$ cat src/rtl/mult_tile_seq.sv
// ---------------------------------------------------------------------------
// mult_tile_seq
//   Sequential matrix-tile multiplier. ROWS rows of M1 are multiplied by COLS
//   columns of M2 using ROWS*COLS parallel MAC lanes, one vector element per
//   cycle over LEN cycles. Each lane keeps a full-precision accumulator; the
//   final result is reduced to DW bits and a per-tile overflow flag is
//   reported.
//
//   Configuration macro: MULT_TILE_SAT_EN
//     defined   -> overflowing lanes clamp to the signed DW-bit range
//     undefined -> overflowing lanes wrap (low DW bits of the accumulator)
//
// Ports
//   clk    in   1             clock, rising edge
//   rst    in   1             synchronous reset, active-high
//   start  in   1             request a new tile (ignored while busy)
//   lin    in   ROWS*LEN*DW   M1 rows, elem k of row r at [(r*LEN+k)*DW +: DW]
//   col    in   COLS*LEN*DW   M2 cols, elem k of col c at [(c*LEN+k)*DW +: DW]
//   busy   out  1             high while the tile is being computed
//   done   out  1             one-cycle pulse, res/ovf valid
//   res    out  ROWS*COLS*DW  result (r,c) at [(r*COLS+c)*DW +: DW]
//   ovf    out  1             OR of per-lane overflow for the last tile
// ---------------------------------------------------------------------------
module mult_tile_seq #(
  parameter int DW   = 8,
  parameter int LEN  = 4,
  parameter int ROWS = 2,
  parameter int COLS = 2
) (
  input  logic                     clk,
  input  logic                     rst,
  input  logic                     start,
  input  logic [ROWS*LEN*DW-1:0]   lin,
  input  logic [COLS*LEN*DW-1:0]   col,
  output logic                     busy,
  output logic                     done,
  output logic [ROWS*COLS*DW-1:0]  res,
  output logic                     ovf
);

  localparam int NL = ROWS * COLS;
  // Wide enough to hold LEN full products without overflow.
  localparam int AW = 2 * DW + $clog2(LEN) + 1;
  localparam int KW = (LEN > 1) ? $clog2(LEN) : 1;
  localparam logic [KW-1:0] K_LAST = KW'(LEN - 1);

  typedef enum logic [1:0] {
    ST_IDLE = 2'd0,
    ST_CALC = 2'd1,
    ST_DONE = 2'd2
  } state_t;

  state_t                    state_q;
  logic [KW-1:0]             k_q;
  logic [ROWS*LEN*DW-1:0]    a_q;
  logic [COLS*LEN*DW-1:0]    b_q;
  logic [AW-1:0]             acc_q [NL];
  logic [NL*DW-1:0]          res_q;
  logic                      ovf_q;
  logic                      busy_q;
  logic                      done_q;

  // Element views of the latched operands, and the element selected by k.
  logic [DW-1:0]             a_el  [ROWS][LEN];
  logic [DW-1:0]             b_el  [COLS][LEN];
  logic [DW-1:0]             a_cur [ROWS];
  logic [DW-1:0]             b_cur [COLS];

  // Per-lane next accumulator value and reduced result.
  logic [AW-1:0]             sum_d [NL];
  logic [NL*DW-1:0]          res_d;
  logic [NL-1:0]             lane_ovf_d;
  logic                      ovf_d;

  genvar gi, gj;

  generate
    for (gi = 0; gi < ROWS; gi++) begin : g_a_row
      for (gj = 0; gj < LEN; gj++) begin : g_a_el
        assign a_el[gi][gj] = a_q[(gi*LEN+gj)*DW +: DW];
      end
      assign a_cur[gi] = a_el[gi][k_q];
    end

    for (gi = 0; gi < COLS; gi++) begin : g_b_col
      for (gj = 0; gj < LEN; gj++) begin : g_b_el
        assign b_el[gi][gj] = b_q[(gi*LEN+gj)*DW +: DW];
      end
      assign b_cur[gi] = b_el[gi][k_q];
    end

    for (gi = 0; gi < ROWS; gi++) begin : g_lane_r
      for (gj = 0; gj < COLS; gj++) begin : g_lane_c
        localparam int L = gi * COLS + gj;
        logic [2*DW-1:0] a_ext;
        logic [2*DW-1:0] b_ext;
        logic [2*DW-1:0] prod;
        logic            fits;
        logic [DW-1:0]   lane_res;

        // Sign-extend to 2*DW so the low 2*DW bits of the product are the
        // exact signed product (it always fits in 2*DW signed bits).
        assign a_ext = {{DW{a_cur[gi][DW-1]}}, a_cur[gi]};
        assign b_ext = {{DW{b_cur[gj][DW-1]}}, b_cur[gj]};
        assign prod  = a_ext * b_ext;
        assign sum_d[L] = acc_q[L] + {{(AW-2*DW){prod[2*DW-1]}}, prod};

        // The value fits in DW signed bits iff bits [AW-1:DW-1] are all equal.
        assign fits = (&sum_d[L][AW-1:DW-1]) | ~(|sum_d[L][AW-1:DW-1]);
        assign lane_ovf_d[L] = ~fits;

`ifdef MULT_TILE_SAT_EN
        assign lane_res = fits ? sum_d[L][DW-1:0]
                        : (sum_d[L][AW-1] ? {1'b1, {(DW-1){1'b0}}}
                                          : {1'b0, {(DW-1){1'b1}}});
`else
        assign lane_res = sum_d[L][DW-1:0];
`endif
        assign res_d[L*DW +: DW] = lane_res;
      end
    end
  endgenerate

  assign ovf_d = |lane_ovf_d;

  // Control FSM and datapath registers. res/ovf are only written on the last
  // CALC cycle so partial sums are never visible.
  always_ff @(posedge clk) begin
    if (rst) begin
      state_q <= ST_IDLE;
      k_q     <= '0;
      a_q     <= '0;
      b_q     <= '0;
      res_q   <= '0;
      ovf_q   <= 1'b0;
      busy_q  <= 1'b0;
      done_q  <= 1'b0;
      for (int i = 0; i < NL; i++) acc_q[i] <= '0;
    end else begin
      done_q <= 1'b0;
      case (state_q)
        ST_IDLE, ST_DONE: begin
          busy_q <= 1'b0;
          if (start) begin
            a_q     <= lin;
            b_q     <= col;
            k_q     <= '0;
            busy_q  <= 1'b1;
            state_q <= ST_CALC;
            for (int i = 0; i < NL; i++) acc_q[i] <= '0;
          end else begin
            state_q <= ST_IDLE;
          end
        end
        ST_CALC: begin
          for (int i = 0; i < NL; i++) acc_q[i] <= sum_d[i];
          if (k_q == K_LAST) begin
            k_q     <= '0;
            res_q   <= res_d;
            ovf_q   <= ovf_d;
            busy_q  <= 1'b0;
            done_q  <= 1'b1;
            state_q <= ST_DONE;
          end else begin
            k_q <= k_q + 1'b1;
          end
        end
        default: begin
          busy_q  <= 1'b0;
          state_q <= ST_IDLE;
        end
      endcase
    end
  end

  assign busy = busy_q;
  assign done = done_q;
  assign res  = res_q;
  assign ovf  = ovf_q;

endmodule
$ cat config.mk
export PLATFORM = ihp-sg13g2
export DESIGN_NAME = mult_tile_seq
export DESIGN_NICKNAME = d
export VERILOG_FILES = /design/src/rtl/mult_tile_seq.sv
export SDC_FILE = /design/constraint.sdc
export NUM_CORES = 1
export LEC_CHECK = 0
export BUFFER_PORTS_ARGS = -buffer_cell sg13g2_buf_1
export CORE_UTILIZATION = 25
export CTS_CLUSTER_DIAMETER = 200
export CTS_CLUSTER_SIZE = 5
export DETAILED_ROUTE_END_ITERATION = 10
export PLACE_DENSITY = 0.47
export SETUP_SLACK_MARGIN = 0.5
export SLEW_MARGIN = 20
export SYNTH_ARGS = -nofsm -noshare
export SYNTH_HDL_FRONTEND = slang
export SYNTH_SLANG_ARGS = --single-unit
$ cat constraint.sdc
create_clock -name clk -period 5.25 [get_ports clk]
set_input_delay 1.05 -clock clk [delete_from_list [all_inputs] [get_ports clk]]
set_output_delay 1.05 -clock clk [all_outputs]
set_load 0.02 [all_outputs]
# Yosys cells after proc, flatten, opt, wreduce, memory -nomap -nowiden
# Memories as Yosys holds them, arrays and structs flattened.
# Index checks and enable logic that the tools add are counted.
# word_totals
reg_bits,167
ramBits,76
in_bits,131
word_cells,100
n_memories,1
# op_classes
n_addsub,5
n_mul,4
order_cmp,1
n_eq_ne,5
mux,38
n_bitwise,22
n_reduce_logical,16
# mem_list
memory,depth,word_bits,rd,rd_ports_with_merged_regs,write_ports,line_no,source
acc_q,4,19,4,0,4,57,logic [AW-1:0] acc_q [NL];
# ops
operator,count
2-to-1 mux 19 bit,8
adder 19 bit,4
binary-select mux 8 bit (select 2 bit),4
multiplier 8 x 8 -> 16 bit,4
2-to-1 mux 8 bit,8
AND reduction 12 bit,4
OR reduction 12 bit,4
2-to-1 mux 1 bit,12
OR 1 bit,12
inverter 1 bit,9
one-hot mux 2 bit (2 select lines),2
2-to-1 mux 2 bit,3
AND reduction 2 bit,3
equality test 2 bit (second input constant),2
inequality test 2 bit (second input constant),2
OR reduction 2 bit,2
OR reduction 4 bit,1
greater-or-equal comparator 3 bit (second input constant),1
inverter 2 -> 3 bit,1
adder 2 x 1 -> 2 bit (second input constant),1
equality test 2 x 1 -> 1 bit (second input constant),1
zero test 2 bit,1
one-hot mux 1 bit (2 select lines),1
nonzero test 2 bit,1

# Logic depth before layout (Yosys ltp)
# logic_depth
ltp_word,11
ltp_mapped,38
mapped_depth_nobuf,25

# Worst setup path after synthesis
# No wires, ideal clock.
# synth_timing
path_type,flip-flop to flip-flop
startpoint,reg k_q[0]
endpoint,"reg ovf_q, in the netlist ovf"
t_arrival_ps,4186
path_slack_ps,933
stages_incl_launch_ff,33
path_cell_list,dfrbpq_1 buf_16 buf_16 mux4_1 buf_8 buf_16 nand2_1 xnor2_1 mux2_1 buf_2 and2_1 xnor2_1 xnor2_1 a221oi_1 buf_4 xor2_1 a221oi_1 or3_1 a21oi_1 a221oi_1 or4_1 buf_4 a21oi_1 o21ai_1 buf_2 a221oi_1 nor3_2 o21ai_1 mux2_1 xnor2_1 or4_2 a221oi_1 a221oi_1
# synth_via
elab_chain_len,11
word_cells_on_any_way,44
classes_between,add/sub: 4; mul: 4; eq/ne: 1; mux: 12; bitwise: 13; reduce/logical: 10
# synth_lines
item,line_no,source
"start, declared",54,logic [KW-1:0] k_q;
"start signal, assigned",165,k_q <= k_q + 1'b1;
inverter 2 -> 3 bit (not written as such),"82, 89",
binary-select mux 8 bit (select 2 bit) (on tied branches),"82, 89",
2-to-1 mux 8 bit (on tied branches) (2 in a row),"82, 89",
multiplier 8 x 8 -> 16 bit,105,assign prod = a_ext * b_ext;
adder 19 bit,106,"assign sum_d[L] = acc_q[L] + {{(AW-2*DW){prod[2*DW-1]}}, prod};"
OR reduction 12 bit,109,assign fits = (&sum_d[L][AW-1:DW-1]) | ~(|sum_d[L][AW-1:DW-1]);
inverter 1 bit,109,
OR 1 bit,109,
inverter 1 bit,110,assign lane_ovf_d[L] = ~fits;
OR reduction 4 bit,124,assign ovf_d = |lane_ovf_d;
"end signal, assigned",160,ovf_q <= ovf_d;
"end, declared",59,logic ovf_q;
# Several ways; a longest one is shown, not always the timed one. The select of a mux whose other input is x is not followed.
# A chain may end at the register's enable or synchronous reset.

==> results.toml <==
[clocking]
root_buffer = "buf_16"
cts_hold_buf = 0
cts-buffers-inserted = 58
htree_num_levels = 3
cts_buffer_depth = 3
tritoncts = "done"
clock_latency_ns = 0.32
clk_pin_slew_ns = 0.02
clkSinkCount = 242

[sta]
period_share_pct = 93.6
fin_crit_ns = 4.91
fin_skew_ns = 0.0267
fin_ws_ns = 0.338
slew_violations = 0
whs_ns = 0.280
final-hold-violation-count = 0
rsz0062_at_grt = "true"
finalSetupViolCount = 0
drv_fanout = 0
totalNegativeSetupSlack_ns = 0
worst_pin_slew_ns = 0.531
max_freq_mhz = 204
slew_headroom_pct = 78.8

[power]
vdd_drop_max_v = 0.00548
leakage_nw = 9420
totalPowerFinal_mw = 6.97
pwr_density_cell_nw_per_um2 = 116

[die]
dieArea_um2 = 242000
taps = 0
io_pins = 166
std_cell_rows = 120
start_util_pct = 25.2
die_h_um = 492
core-area_um2 = 207000
die_w_um = 492

[detailed_routing]
drtIter0Drc = 1350
vias = 29000
dr.pass1.iters = 5
vias_per_cell = 5.86
drc_errors = 0
wl_metal4_um = 4050
wirelength_um = 132000
wl_per_cell_um = 26.6
ant_nets = 0
route.metal3.wl_um = 59700
metal2Wirelength_um = 67900

[min_path]
hold_depth = 2
hold_path_class = "register to register"
hold_start = "acc_q[3][14]"
min_to = "acc_q[3][14]"

[worst_setup_path]
cp_data_required_time_ns = 5.44
rrSetupSlack_ns = 0.34
cp_num_buf_inv = 26
cp.arrival_ns = 5.10
crit_top_cell = "buf_1"
reg2reg_to = "acc_q[3][12]"
r2r_cells = 46
max_stage_delay_ns = 0.28
r2r_start = "k_q[0]"
critPathKind = "register to register"
worstSetupEndpointType = "register"
path_max_fanout = 7
critPathTopFamily = "buffers and inverters"
start_kind = "register"
worst_path_max_delay_cell = "mux4_1"

[logic_synthesis]
synth.distinct_cells = 42
synth_seq_area_share_pct = 22.7
synthCells = 4181
avgSynthCellArea_um2 = 12.5
ys_ff_latch = 242
ys_warn_count = 1
synth_ff_type = "dfrbpq_1"
syn-cell-area_um2 = 52300

[finish]
syn_to_final_growth_pct = 14.5
final_util_pct = 28.9
final_common_cell = "buf_1"
n_antenna_cell = 0
nNetsFinal = 5081
final_cells = 4957
finalInstanceArea_um2 = 59900
drive_gt1_share_pct = 7.12
final_cell_mix = "buf_1 (763), nand2_1 (738), xnor2_1 (398), a21oi_1 (330), o21ai_1 (313)"

[place]
globalplace.congestion = 0.533
dp.cells = 4678
place_area_um2 = 54600
dp_hpwl_um = 109000
place_ws_ns = -0.0353
io_buffers = 165

[global_routing]
grt_pass1_wl_um = 197000
grt-ovfl-total = 0
antenna_found_initial = 0
first_global_vias = 28700
grt_max_degree = 9
grt_usage_pct = 6.86

[outcome]
status = "finished clean"

[flow_run]
cap_violations = 0
[state kept, by name, summed over array words and instances (netlist names)]
signal,count
done,1
state_q,1
res,32
ovf,1
k_q,2
acc_q,76
b_q,64
a_q,64
busy,1
[cell type report]
cell class	count	area, um^2
fillers	14500	147000
multi-input cells	3319	34300
flip-flops and latches	242	11900
repair buffers	958	8310
clock buffers	65	2950
tie cells	242	1760
inverters	129	717
clock inverters	2	12.7
[cells by family (layout without fill, tap and decap cells)]
group / count (synthesis) / after routing / synth area share, %
other: 1 / 242 / 0.0139
AO/OA/AOI/OAI: 930 / 930 / 17.9
multiplexers: 78 / 78 / 3.97
flip-flops: 242 / 242 / 22.7
buffers and inverters: 619 / 1154 / 12.1
AND/OR/NAND/NOR: 1773 / 1773 / 28.4
XOR/XNOR: 538 / 538 / 14.9
[layer usage]
metal | global-route usage (%) | up-vias | share of wire (%)
Metal4 | 0.192 | 12 | 3.1
Metal2 | 16.3 | 13100 | 52
Metal5 | 0 | - | 0.034
Metal1 | - | 15400 | -
Metal3 | 11.4 | 536 | 45
[power by group]
part | switching (mW) | internal [mW] | total, mW
sequential | 0.0437 | 2.61 | 2.66
clock | 0.751 | 1.79 | 2.55
combinational | 1.02 | 0.743 | 1.76
total | 1.82 | 5.15 | 6.97
[how the worst max path moves through the flow]
stage / from / endpoint / slack [ns] / cells after the start
2_1_floorplan: k_q[0] / ovf / 0.93 / 32
6_report: k_q[0] / acc_q[3][12] / 0.34 / 46
5_1_grt: k_q[0] / acc_q[3][12] / -0.01 / 46
3_5_place_dp: k_q[0] / ovf / -0.04 / 26
3_3_place_gp: k_q[0] / ovf / 0.09 / 27
4_1_cts: k_q[0] / ovf / 0.43 / 34
[Yosys cell counts, types with 18 or more instances]
cell type	number	share of area (%)
nand2b_1	88	1.5
mux4_1	33	2.4
buf_1	280	3.9
o21ai_1	313	5.4
mux2_1	43	1.5
nand3_1	100	1.7
and2_1	120	2.1
a22oi_1	120	2.5
or3_1	18	0.44
xnor2_1	398	11
nand2_1	745	10
nor2b_1	60	1.0
a21o_1	81	2.0
a221oi_1	61	1.7
nor2_1	306	4.2
xor2_1	140	3.9
buf_2	75	1.3
nor4_1	18	0.37
nand3b_1	37	0.90
or2_1	63	1.1
a21oi_1	340	5.9
inv_1	127	1.3
buf_8	75	3.4
nor3_1	87	1.5
dfrbpq_1	242	23
nand4_1	55	1.1
buf_4	52	1.4
[worst register-to-register path, delay by kind of cell (launching register included)]
| kind | cells | stage delay (ns) |
|---|---|---|
| DFF | 1 | 0.25 |
| and+or+nand+nor | 5 | 0.42 |
| AOI/OAI and AO/OA | 7 | 0.84 |
| buffers and inverters | 26 | 2.08 |
| xor gates and xnor gates | 7 | 0.94 |
| muxes | 1 | 0.28 |
[what timing repair did]
action / CTS / global route
gates resized for setup: 46 / 37
pin swaps: 88 / 63
setup buffers: 135 / 77
endpoints found under the setup margin: 11 / 15
(Power assumes the default switching activity.)
